===== config.mk =====
export PLATFORM = asap7
export DESIGN_NAME = alu_result_stage
export DESIGN_NICKNAME = d
export VERILOG_FILES = /design/src/rtl/alu_pkg.sv /design/src/rtl/alu_flag_gen.sv /design/src/rtl/alu_result_stage.sv
export SDC_FILE = /design/constraint.sdc
export NUM_CORES = 1
export LEC_CHECK = 0
export BUFFER_PORTS_ARGS = -buffer_cell BUFx4_ASAP7_75t_R
export CAP_MARGIN = 5
export CORE_UTILIZATION = 50
export CORNER = TC
export CTS_CLUSTER_DIAMETER = 40
export DETAILED_ROUTE_END_ITERATION = 6
export HOLD_SLACK_MARGIN = 8.0
export PLACE_DENSITY_LB_ADDON = 0.08
export SLEW_MARGIN = 20
export SYNTH_ARGS = -nofsm -noshare
export SYNTH_HDL_FRONTEND = slang
export SYNTH_HIERARCHICAL = 1
export SYNTH_MINIMUM_KEEP_SIZE = 0
export SYNTH_SLANG_ARGS = --single-unit

===== constraint.sdc =====
# times in ps, capacitances in fF
create_clock -name clk -period 200 [get_ports clk]
set_clock_uncertainty 5 [all_clocks]
set_input_delay 0 -clock clk [delete_from_list [all_inputs] [get_ports clk]]
set_output_delay 0 -clock clk [all_outputs]
set_load 1 [all_outputs]

===== src/rtl/alu_pkg.sv =====
// Shared definitions for the ALU result path: opcodes, flag positions, FIFO entry layout.
package alu_pkg;

    localparam logic [1:0] OP_ADD = 2'b00;
    localparam logic [1:0] OP_SUB = 2'b01;
    localparam logic [1:0] OP_AND = 2'b10;
    localparam logic [1:0] OP_OR  = 2'b11;

    localparam int FLG_N = 3;
    localparam int FLG_Z = 2;
    localparam int FLG_C = 1;
    localparam int FLG_V = 0;

    typedef struct packed {
        logic [3:0] result;
        logic [1:0] sel;
        logic [3:0] flags;
    } entry_t;

endpackage


===== src/rtl/alu_flag_gen.sv =====
// Combinational N/Z/C/V derivation from an ALU result, its carry, opcode and operand signs.
module alu_flag_gen
    import alu_pkg::*;
(
    input  logic [3:0] result,
    input  logic       carry,
    input  logic [1:0] sel,
    input  logic       a_msb,
    input  logic       b_msb,
    output logic [3:0] flags
);

    always_comb begin
        flags        = '0;
        flags[FLG_N] = result[3];
        flags[FLG_Z] = (result == 4'd0);
        case (sel)
            OP_ADD: begin
                flags[FLG_C] = carry;
                flags[FLG_V] = (a_msb == b_msb) && (result[3] != a_msb);
            end
            OP_SUB: begin
                // carry set means no borrow
                flags[FLG_C] = carry;
                flags[FLG_V] = (a_msb != b_msb) && (result[3] != a_msb);
            end
            default: begin
                flags[FLG_C] = 1'b0;
                flags[FLG_V] = 1'b0;
            end
        endcase
    end

endmodule


===== src/rtl/alu_result_stage.sv =====
// Registered result FIFO behind the ALU with per-entry flags, sticky C/V and a retired counter.
module alu_result_stage
    import alu_pkg::*;
#(
    parameter int DEPTH = 2,
    parameter int CNT_W = 8
) (
    input  logic             clk,
    input  logic             rst,
    input  logic             in_valid,
    output logic             in_ready,
    input  logic [3:0]       in_result,
    input  logic             in_carry,
    input  logic [1:0]       in_sel,
    input  logic             in_a_msb,
    input  logic             in_b_msb,
    output logic             out_valid,
    input  logic             out_ready,
    output logic [3:0]       out_result,
    output logic [1:0]       out_sel,
    output logic [3:0]       out_flags,
    output logic             sticky_c,
    output logic             sticky_v,
    input  logic             sticky_clr,
    output logic [CNT_W-1:0] retired_cnt
);

    localparam int AW = (DEPTH > 1) ? $clog2(DEPTH) : 1;
    localparam logic [AW:0] FULL_OCC = (AW + 1)'(DEPTH);

    entry_t        mem [DEPTH];
    logic [AW-1:0] wr_ptr, rd_ptr;
    logic [AW:0]   occ;
    logic [3:0]    flags;
    logic          push, pop;
    entry_t        head;

    alu_flag_gen u_flag_gen (
        .result (in_result),
        .carry  (in_carry),
        .sel    (in_sel),
        .a_msb  (in_a_msb),
        .b_msb  (in_b_msb),
        .flags  (flags)
    );

    assign in_ready  = (occ != FULL_OCC);
    assign out_valid = (occ != '0);
    assign push      = in_valid && in_ready;
    assign pop       = out_valid && out_ready;

    // Head is read straight from storage through the registered read pointer.
    assign head       = mem[rd_ptr];
    assign out_result = head.result;
    assign out_sel    = head.sel;
    assign out_flags  = head.flags;

    always_ff @(posedge clk) begin
        if (rst) begin
            for (int i = 0; i < DEPTH; i++) mem[i] <= '0;
            wr_ptr      <= '0;
            rd_ptr      <= '0;
            occ         <= '0;
            sticky_c    <= 1'b0;
            sticky_v    <= 1'b0;
            retired_cnt <= '0;
        end else begin
            if (push) begin
                mem[wr_ptr] <= '{result: in_result, sel: in_sel, flags: flags};
                wr_ptr      <= wr_ptr + AW'(1);
            end
            if (pop) begin
                rd_ptr      <= rd_ptr + AW'(1);
                retired_cnt <= retired_cnt + CNT_W'(1);
            end
            case ({push, pop})
                2'b10:   occ <= occ + (AW + 1)'(1);
                2'b01:   occ <= occ - (AW + 1)'(1);
                default: occ <= occ;
            endcase
            // A push in the same cycle as a clear still sets the flag.
            sticky_c <= (sticky_clr ? 1'b0 : sticky_c) | (push & flags[FLG_C]);
            sticky_v <= (sticky_clr ? 1'b0 : sticky_v) | (push & flags[FLG_V]);
        end
    end

endmodule


==> metrics.md, run 1 <==
| Metric | Value |
|---|---|
| Area share of and/or/nand/nor cells after synthesis | 25.8% |
| Hold Path Depth | 4 |
| Final worst slack | -19.1 ps |
| Sum Neg Setup Slack | -234 ps |
| Max-slew headroom | 77.9% |
| Syn. warnings | 33 |
| XOR/XNOR Fraction of Synth Area | 2.63% |
| Post-synth top cells | 38 x INVx1, 35 x DFFHQNx1, 16 x NAND2x1, 16 x NOR2x1, 16 x OA21x2 |
| Synth top area cells | DFFHQNx1 41%, INVx1 6.7%, OA21x2 6.5% |
| Drt wl/cell | 1.52 um |
| Synthesized area | 24.9 sq um |
| PD cells | 13500 nW/um^2 |
| Vias in the first global route | 1995 |
| Post-synth top area cell | DFFHQNx1 |
| Flop pwr share | 48.4% |
| CTS tree | done |
| Pre-antenna DRT Iters | 4 |
| Sequential fraction of the synthesis area | 40.9% |
| R2R Setup Slk | -19 ps |
| WS Path Type | reg -> reg |
| Antenna viol nets, final | 0 |
| All-Layer GR Usage | 8.40% |
| CP Launch Type | flip-flop |
| Mapped Cells | 205 |
| Flops & latches, synth | 35 |
| First-pass GRT wire length | 855 um |
| Net Sw Frac | 27.1% |
| Hpwl dp | 360 um |
| Terminus of the critical flop-to-flop path | retired_cnt[7] |
| Final Hold Viols | 0 |
| DR iter-0 viols | 21 |
| Netlist cell types | 28 |
| H-tree level count | 2 |
| Max-cap violations | 0 |
| Num ports | 36 |
| Syn_area_per_cell | 0.122 sq um |
| Failing checks | setup timing |
| Crit path launch | occ[1] |
| Worst-path clk slew | 32 ps |
| Maximum vdd ir drop | 3.55 mV |
| Max Freq | 4.56 GHz |
| Die ar. | 82.1 sq um |
| Share of synthesized registers carrying an async set or reset | 0% |
| # port buffers | 35 |
| Combinational family with the most area after synthesis | simple AND/OR/NAND/NOR gates |
| Fin nets | 304 |
| Hold Startpoint | in_sel[0] |
| Vias per cell | 6.04 |
| Top-count cell post-synth | INVx1 |
| Reg2reg start | occ[1] |
| Clock sinks | 35 |
| Clock Path Buffers | 2 |
| Switching pwr | 0.128 mW |
| Initial core utilization | 52.6% |
| Nature of the critical path endpoint | flip-flop |
| Hold slack | 10.1 ps |
| Via count | 2059 |
| Combinational cell fraction of total power | 27.3% |
| Compound-gate portion of the synthesized area | 19.8% |
| Mapped Nets | 219 |
| Largest net degree at the start of global routing | 18 |
| Worst R2R Path Depth | 4 |
| Count of final max-slew check failures | 0 |
| Fin crit period | 219 ps |
| Die Y | 9.06 um |
| Clk root buf | BUFx2 |
| Post-synthesis adder-cell area fraction | 0% |
| Final setup viols | 25 |
| WP data arrival | 263 ps |
| Outcome | complete, but fails checks |
| Row count | 25 |
| Top-area cell type share of the netlist area | 40.9% |
| Clock power frac | 24.3% |
| Worst path required time | 244 ps |
| WHS Endpoint | mem[0][4] |
| N_diodes | 0 |
| Chip width | 9.06 um |
| Worst skew pair latency | 51 ps |
| Worst hold path class | in -> reg |
| Main flop type after synthesis | DFFHQNx1 |
| Worst-margin pin slew | 70.8 ps |
| RSZ-0062 raised after global routing | true |
| Remaining global-route overflow | 0 |
| Layout area overhead | 40.5% |
| Routed wire length | 517 um |
| DRC errors left | 0 |
| Fraction of layout cells with a size suffix above 1 | 48.1% |
| Gpl congestion | 0.524 |
| Int Pwr | 0.344 mW |
| CP max FO | 4 |
| CORE AREA | 47.4 sq um |
| Leak | 35.0 nW |
| CTS Buf Count | 5 |
| Final period util | 110% |
[power groups by stage]
stage	logic (mW)	registers (mW)	clock network, mW
4_1_cts	0.128	0.228	0.116
5_1_grt	0.134	0.229	0.121
2_1_floorplan	0.0670	0.237	0
6_report	0.129	0.228	0.115
3_5_place_dp	0.108	0.236	0
3_3_place_gp	0.107	0.236	0
[layout by cell type, fill, tap and decap left out, types with 2 or more instances in the layout]
cell type / Yosys / layout
BUFx2: 8 / 37
AND2x2: 7 / 7
XNOR2x2: 3 / 3
AO21x2: 2 / 2
NAND2x1: 16 / 10
BUFx6f: 1 / 11
BUFx4: 0 / 30
OR4x1: 3 / 3
INVx1: 38 / 36
AOI21x1: 2 / 3
INVx2: 2 / 3
NOR2x1: 16 / 16
NAND2x2: 0 / 6
AOI22x1: 2 / 2
BUFx3: 1 / 14
OR3x1: 4 / 4
DFFHQNx1: 35 / 35
AND5x1: 2 / 2
OA21x2: 16 / 16
BUFx4f: 0 / 3
AND3x1: 15 / 15
OA211x2: 3 / 3
AO32x1: 10 / 10
AO21x1: 12 / 12
[state kept, by name, indices dropped and copies added, names as in the netlist, named ones only]
signal / flops
sticky_c: 1
rd_ptr: 1
occ: 2
retired_cnt: 8
sticky_v: 1
mem: 20
wr_ptr: 1
[critical path: stages (launching register included)]
cell	delay, ps
DFFHQNx1	65
AND2x4	31
OR4x1	50
OR4x1	40
AO21x2	24
[logic make-up (layout without fill, tap and decap cells)]
logic type,after synthesis,count (layout)
AOI/OAI and AO/OA,47,48
xor gates and xnor gates,4,4
buffers and inverters,51,136
DFF,35,35
and+or+nand+nor,68,68
[how the worst max path moves through the flow]
| stage | cells after the start | endpoint |
|---|---|---|
| 5_1_grt | 5 | retired_cnt[7] |
| 6_report | 4 | retired_cnt[7] |
| 3_3_place_gp | 4 | retired_cnt[7] |
| 4_1_cts | 4 | retired_cnt[7] |
| 3_5_place_dp | 5 | retired_cnt[7] |
| 2_1_floorplan | 5 | retired_cnt[6] |
[routing by layer]
layer	track usage, %	up-vias	share of wire, %	routed length (um)
M3	17.9	117	52	271
M5	2.60	0	3.3	17
M1	-	845	-	-
M2	17.0	1075	35	182
M6	0	0	0	0
M7	0	-	0	0
M4	3.15	22	8.9	46
[metrics by stage]
stage / total power [mW] / utilization (%) / instances / setup slack (ps) / instance area, sq um
6_report: 0.472 / 73.9 / 341 / -19.1 / 35.0
5_1_grt: 0.483 / 73.9 / 341 / -23.5 / 35.0
4_1_cts: 0.472 / 73.4 / 340 / -18.4 / 34.8
3_5_place_dp: 0.345 / 65.4 / 299 / -16.3 / 31.0
3_3_place_gp: 0.343 / 65.4 / 299 / -12.9 / 31.0
2_1_floorplan: 0.304 / - / 205 / -20.4 / 25.0
[cell type report]
class / count / area (sq um)
flip-flops and latches: 35 / 10.2
repair buffers: 87 / 8.27
clock buffers: 8 / 0.671
fillers: 258 / 12.4
well taps: 50 / 1.46
multi-input cells: 120 / 12.5
inverters: 41 / 1.92
[what timing repair did]
item,4_1_cts,5_1_grt
setup endpoints to repair,33,38
hold buffers,31,0
hold endpoints to repair,33,0
resized for setup,20,4
pin swaps,15,10
setup buffers,0,3
gates cloned,2,0
Power figures use the tool's default switching activity.
==> run 2: changes to the inputs <==
--- a/config.mk
+++ b/config.mk
@@ -7,7 +7,9 @@
 export LEC_CHECK = 0
 export BUFFER_PORTS_ARGS = -buffer_cell BUFx4_ASAP7_75t_R
 export CAP_MARGIN = 5
-export CORE_UTILIZATION = 50
+export CELL_PAD_IN_SITES_DETAIL_PLACEMENT = 1
+export CELL_PAD_IN_SITES_GLOBAL_PLACEMENT = 1
+export CORE_UTILIZATION = 39
 export CORNER = TC
 export CTS_CLUSTER_DIAMETER = 40
 export DETAILED_ROUTE_END_ITERATION = 6
==> metrics.md, run 2 (synthesis results as in run 1) <==
| Metric | Value |
|---|---|
| M2 wire length | 216 um (+19%) |
| Vias per cell | 5.86 (-3.0%) |
| CP Launch Type | flip-flop |
| Setup slack at placement | -16.5 ps (-0.250 ps) |
| Gpl congestion | 0.530 (+1.2%) |
| Max reg flops | 20 (unchanged) |
| CTS Buf Count | 5 (unchanged) |
| Outcome | complete, but fails checks |
| Switching pwr | 0.130 mW (+1.7%) |
| CTS tree | done |
| Die Y | 10.0 um (+10%) |
| CP Cell Sequence | AND2x4 > OR4x1 > OR4x1 > AO21x2 |
| DR WL M3 | 316 um (+17%) |
| Worst-margin pin slew | 73.1 ps (+2.28 ps) |
| Hpwl dp | 395 um (+9.7%) |
| R2R Setup Slk | -17 ps (+2 ps) |
| Int Pwr | 0.353 mW (+2.8%) |
| Flop pwr share | 47.3% (-1.1 points) |
| Worst hold path class | in -> reg |
| Nature of the critical path endpoint | flip-flop |
| Crit path launch | occ[0] |
| Fraction of layout cells with a size suffix above 1 | 47.5% (-0.65 points) |
| CP delay by family, top | simple AND/OR/NAND/NOR gates |
| PD cells | 13600 nW/um^2 (+0.85%) |
| Biggest registers after layout | mem (20), retired_cnt (8), occ (2) |
| Combinational cell fraction of total power | 27.1% (-0.2 points) |
| Drt wl/cell | 1.68 um (+11%) |
| Antenna viol nets, final | 0 (unchanged) |
| Largest net degree at the start of global routing | 21 (+3) |
| Fin crit period | 217 ps (-2.37 ps) |
| Most frequent cells in the layout | 35 x INVx1, 35 x DFFHQNx1, 35 x BUFx2, 29 x BUFx4, 20 x BUFx3 |
| Max-cap violations | 0 (unchanged) |
| Initial core utilization | 40.1% (-13 points) |
| Fin nets | 308 (+1.3%) |
| Worst skew pair latency | 52 ps (about the same) |
| Pre-antenna DRT Iters | 3 (-1) |
| Worst R2R Path Depth | 4 (unchanged) |
| CP max FO | 4 (unchanged) |
| Final Hold Viols | 0 (unchanged) |
| RSZ-0062 raised after global routing | true |
| H-tree level count | 2 (unchanged) |
| Terminus of the critical flop-to-flop path | retired_cnt[7] |
| Hold Path Depth | 6 (+2) |
| DR iter-0 viols | 42 (+100%) |
| Worst path slowest cell | DFFHQNx1 |
| CORE AREA | 62.2 sq um (+31%) |
| Remaining global-route overflow | 0 (unchanged) |
| Count of final max-slew check failures | 0 (unchanged) |
| Clock power frac | 25.7% (+1.4 points) |
| Worst-path clk slew | 28 ps (-4 ps) |
| WHS Endpoint | sticky_v |
| First-pass GRT wire length | 942 um (+10%) |
| All-Layer GR Usage | 7.39% (-1.0 points) |
| Final setup viols | 26 (+4.0%) |
| WS Path Type | reg -> reg |
| Max-slew headroom | 77.2% (-0.71 points) |
| Leak | 36.1 nW (+3.3%) |
| Reg2reg start | occ[0] |
| Clock Path Buffers | 2 (unchanged) |
| Layout area overhead | 42.7% |
| Num ports | 36 (unchanged) |
| Biggest register | mem |
| Failing checks | setup timing |
| Max Freq | 4.61 GHz (+1.1%) |
| Die ar. | 99.9 sq um (+22%) |
| N_diodes | 0 (unchanged) |
| Worst path required time | 246 ps (+2 ps) |
| Final period util | 108% (-1.2 points) |
| Vias in the first global route | 2106 (+5.6%) |
| Clk root buf | BUFx2 |
| Routed wire length | 594 um (+15%) |
| Final worst slack | -16.8 ps (+2.37 ps) |
| Final-layout fill cell count | 480 (+86%) |
| Via count | 2068 (+0.44%) |
| Most used cell, CP | OR4x1 |
| Maximum vdd ir drop | 3.05 mV (-14%) |
| Hold Startpoint | sticky_clr |
| WP data arrival | 263 ps (about the same) |
| Worst path buffer plus inverter count | 0 (unchanged) |
| M4 wire length | 43 um (-6.5%) |
| Chip width | 10.0 um (+10%) |
| DRC errors left | 0 (unchanged) |
| CP max stage delay | 67 ps (+2 ps) |
| Net Sw Frac | 26.9% (-0.21 points) |
| Hold slack | 10.7 ps (+0.579 ps) |
| Clock sinks | 35 (unchanged) |
| Row count | 29 (+16%) |
| # port buffers | 35 (unchanged) |
run 2: changes by cell type in the layout (fill, tap and decap cells not counted), sizes merged:
cell | before | now
BUF | 95 | 99
run 2: layout make-up:
| class | count | area, sq um | area share (%) |
|---|---|---|---|
| clock buffers | 8 | 0.714 | 2.01 |
| inverters | 41 | 1.95 | 5.49 |
| multi-input cells | 120 | 12.3 | 34.5 |
| flip-flops and latches | 35 | 10.2 | 28.7 |
| well taps | 58 | 1.69 | 4.75 |
| repair buffers | 91 | 8.76 | 24.6 |
run 2: metal layers:
| layer | up-vias | share of wire [%] | track usage [%] |
|---|---|---|---|
| M1 | 854 | - | - |
| M3 | 86 | 53 | 17.0 |
| M2 | 1103 | 36 | 13.6 |
| M6 | 0 | 0 | 0 |
| M5 | 0 | 3.0 | 2.23 |
| M4 | 25 | 7.2 | 2.47 |
| M7 | - | 0 | 0 |
run 2: per-stage QoR:
step	setup TNS, ps	area (sq um)	cells	total power, mW	utilization, %
global route	-398	35.6	353	0.498	57.3
detailed placement	-114	31.4	310	0.347	50.6
floorplan	-136	25.0	205	0.304	-
CTS	-168	35.1	350	0.483	56.5
global placement	-60.7	31.4	310	0.345	50.6
finish	-201	35.6	353	0.483	57.3
run 2: worst min-delay path: cells and delay by family:
kind | cells | cell delay [ps]
compound gates | 1 | 11
buf+inv | 4 | 62
simple gates | 1 | 9
run 2: power by group through the flow:
stage                     Clock [mW]  Combinational [mW]  Sequential (mW)
after floorplan                    0              0.0670            0.237
after global placement             0               0.109            0.237
after detailed placement           0               0.110            0.237
after CTS                      0.126               0.128            0.228
after global routing           0.132               0.137            0.229
final                          0.124               0.131            0.228
run 2: what timing repair did:
| item | 4_1_cts | 5_1_grt |
|---|---|---|
| pin swaps | 10 | 5 |
| setup endpoints to repair | 29 | 41 |
| setup buffers | 3 | 1 |
| resized for setup | 22 | 9 |
| cloned | 1 | 2 |
| hold buffers | 28 | 0 |
| endpoints found under the hold margin | 32 | 0 |
run 2: worst max-delay path by stage:
stage,endpoint,depth (start not counted)
floorplan,retired_cnt[6],5
finish,retired_cnt[7],4
global route,out_sel[0],4
global placement,retired_cnt[7],5
CTS,retired_cnt[6],5
detailed placement,retired_cnt[6],5
==> run 3: changes to the inputs <==
--- a/config.mk
+++ b/config.mk
@@ -9,7 +9,7 @@
 export CAP_MARGIN = 5
 export CELL_PAD_IN_SITES_DETAIL_PLACEMENT = 1
 export CELL_PAD_IN_SITES_GLOBAL_PLACEMENT = 1
-export CORE_UTILIZATION = 39
+export CORE_UTILIZATION = 43
 export CORNER = TC
 export CTS_CLUSTER_DIAMETER = 40
 export DETAILED_ROUTE_END_ITERATION = 6
==> constraint.sdc (replaced) <==
# times in ps, capacitances in fF
create_clock -name clk -period 235 [get_ports clk]
set_clock_uncertainty 5 [all_clocks]
set_input_delay 0 -clock clk [delete_from_list [all_inputs] [get_ports clk]]
set_output_delay 0 -clock clk [all_outputs]
set_load 1 [all_outputs]
==> metrics.md, run 3 (synthesis results as in run 1) <==
| Metric | Value |
|---|---|
| Die ar. | 92.4 sq um (-7.5%) |
| Final period util | 97.0% (-11 points) |
| Worst path required time | 273 ps (+27 ps) |
| Worst path buffer plus inverter count | 1 (+1) |
| # port buffers | 35 (unchanged) |
| RSZ-0062 raised after global routing | false |
| Worst-path clk slew | 32 ps (+4 ps) |
| Leak | 31.6 nW (-13%) |
| H-tree level count | 2 (unchanged) |
| Vias per cell | 5.92 (+1.0%) |
| Max reg flops | 20 (unchanged) |
| CP Launch Type | flip-flop |
| Maximum vdd ir drop | 2.43 mV (-20%) |
| Worst-margin pin slew | 83.2 ps (+10.1 ps) |
| Layout area overhead | 34.0% |
| Hold buffer count at CTS | 35 (+25%) |
| CP Cell Sequence | AND2x4 > INVx5 > AND5x2 > AND5x1 > AO21x2 |
| Antenna viol nets, final | 0 (unchanged) |
| Final worst slack | 6.95 ps (+23.7 ps) |
| Sum Neg Setup Slack | 0 ps (+201 ps) |
| CORE AREA | 55.1 sq um (-11%) |
| Worst skew pair latency | 53 ps (about the same) |
| CTS Buf Count | 5 (unchanged) |
| Worst path slowest cell | DFFHQNx1 |
| Outcome | complete, no violations |
| CP delay by family, top | simple AND/OR/NAND/NOR gates |
| Final-layout fill cell count | 444 (-7.5%) |
| CP max FO | 4 (unchanged) |
| Fin nets | 295 (-4.2%) |
| Most frequent cells in the layout | 41 x BUFx2, 38 x INVx1, 35 x DFFHQNx1, 35 x BUFx4 |
| CP max stage delay | 68 ps (about the same) |
| CTS tree | done |
| PD cells | 12000 nW/um^2 (-11%) |
| Vias in the first global route | 2009 (-4.6%) |
| Clock sinks | 35 (unchanged) |
| Routed wire length | 556 um (-6.4%) |
| Largest net degree at the start of global routing | 21 (unchanged) |
| First-pass GRT wire length | 927 um (-1.6%) |
| Pre-antenna DRT Iters | 2 (-1) |
| Via count | 1988 (-3.9%) |
| Worst hold path class | in -> reg |
| DRC errors left | 0 (unchanged) |
| Remaining global-route overflow | 0 (unchanged) |
| Num ports | 36 (unchanged) |
| Max-slew headroom | 74.0% (-3.2 points) |
| Fin crit period | 228 ps (+11.3 ps) |
| Post-CTS Resized | 0 (-100%) |
| Biggest registers after layout | mem (20), retired_cnt (8), occ (2) |
| WP data arrival | 266 ps (+3 ps) |
| Setup slack at placement | 10.4 ps (+27.0 ps) |
| Final Hold Viols | 0 (unchanged) |
| Placed Area | 30.0 sq um (-4.5%) |
| Nature of the critical path endpoint | flip-flop |
| Clock Path Buffers | 2 (unchanged) |
| Fraction of layout cells with a size suffix above 1 | 44.0% (-3.5 points) |
| DR iter-0 viols | 25 (-40%) |
| Chip width | 9.61 um (-3.8%) |
| Hpwl dp | 378 um (-4.4%) |
| Initial core utilization | 45.2% (+5.1 points) |
| Drt wl/cell | 1.65 um (-1.7%) |
| Most common cell after layout, fill and taps aside | BUFx2 |
| Count of final max-slew check failures | 0 (unchanged) |
| Design area | 33.4 sq um (-6.1%) |
| Die Y | 9.61 um (-3.8%) |
| All-Layer GR Usage | 8.18% (+0.79 points) |
| Gpl congestion | 0.564 (+6.4%) |
| Final setup viols | 0 (-100%) |
| Biggest register | mem |
| Row count | 27 (-6.9%) |
| N_diodes | 0 (unchanged) |
| Post-CTS Setup Repair Bufs | 0 (-3) |
| Max Freq | 4.39 GHz (-4.9%) |
| WS Path Type | reg -> reg |
| Clk root buf | BUFx2 |
| Max-cap violations | 0 (unchanged) |
run 3: cell types whose count changed in the layout (fill, tap and decap cells not counted):
cell,previous run,this run
INVx3,0,1
NAND2x1,15,16
BUFx6f,13,1
AND2x2,6,7
AOI21x1,3,2
BUFx3,20,7
INVx2,4,2
BUFx4,29,35
BUFx2,35,41
NAND2x2,1,0
INVx4,1,0
INVx1,35,38
AND2x4,2,1
run 3: worst register-to-register path, stage by stage (launching register included):
cell and delay, ps:
DFFHQNx1 68, AND2x4 32, INVx5 9, AND5x2 43
AND5x1 43, AO21x2 18
run 3: worst paths after layout:
path	from	end	slack, ps	depth (start not counted)
hold reg to reg	mem[0][7]	mem[0][7]	62	2
setup reg to reg	occ[1]	retired_cnt[6]	7	5
hold / removal	rst	occ[0]	11	4
setup / recovery	occ[1]	retired_cnt[6]	7	5
run 3: metrics by stage:
step	utilization, %	std cells	hold WS, ps	power [mW]
after floorplan	-	205	5.43	0.258
after global routing	60.6	336	9.63	0.414
after detailed placement	54.5	292	31.5	0.289
final	60.6	336	10.6	0.402
after global placement	54.5	292	31.4	0.288
after CTS	60.5	335	8.54	0.404
run 3: layout make-up:
cell class | count | area [sq um] | area share [%]
Timing Repair Buffer | 79 | 6.95 | 20.8
Multi-Input combinational cell | 119 | 12.0 | 36.0
Inverter | 41 | 1.88 | 5.63
Tap cell | 54 | 1.57 | 4.71
Clock buffer | 7 | 0.685 | 2.05
Sequential cell | 35 | 10.2 | 30.6
Clock inverter | 1 | 0.0729 | 0.218
run 3: routing by layer:
metal  vias up  global-route usage (%)  wire length, um  share of wire [%]
M3          72                    17.7              281                 51
M7           -                       0                0                  0
M1         825                       -                -                  -
M5           0                    2.86               21                3.8
M4          29                    2.87               35                6.3
M6           0                       0                0                  0
M2        1062                    16.1              217                 39
run 3: report_power, final:
group	switching (mW)	internal, mW	leakage [nW]
Combinational	0.0423	0.0552	23.0
Clock	0.0624	0.0488	0.861
Sequential	0.00599	0.187	7.76
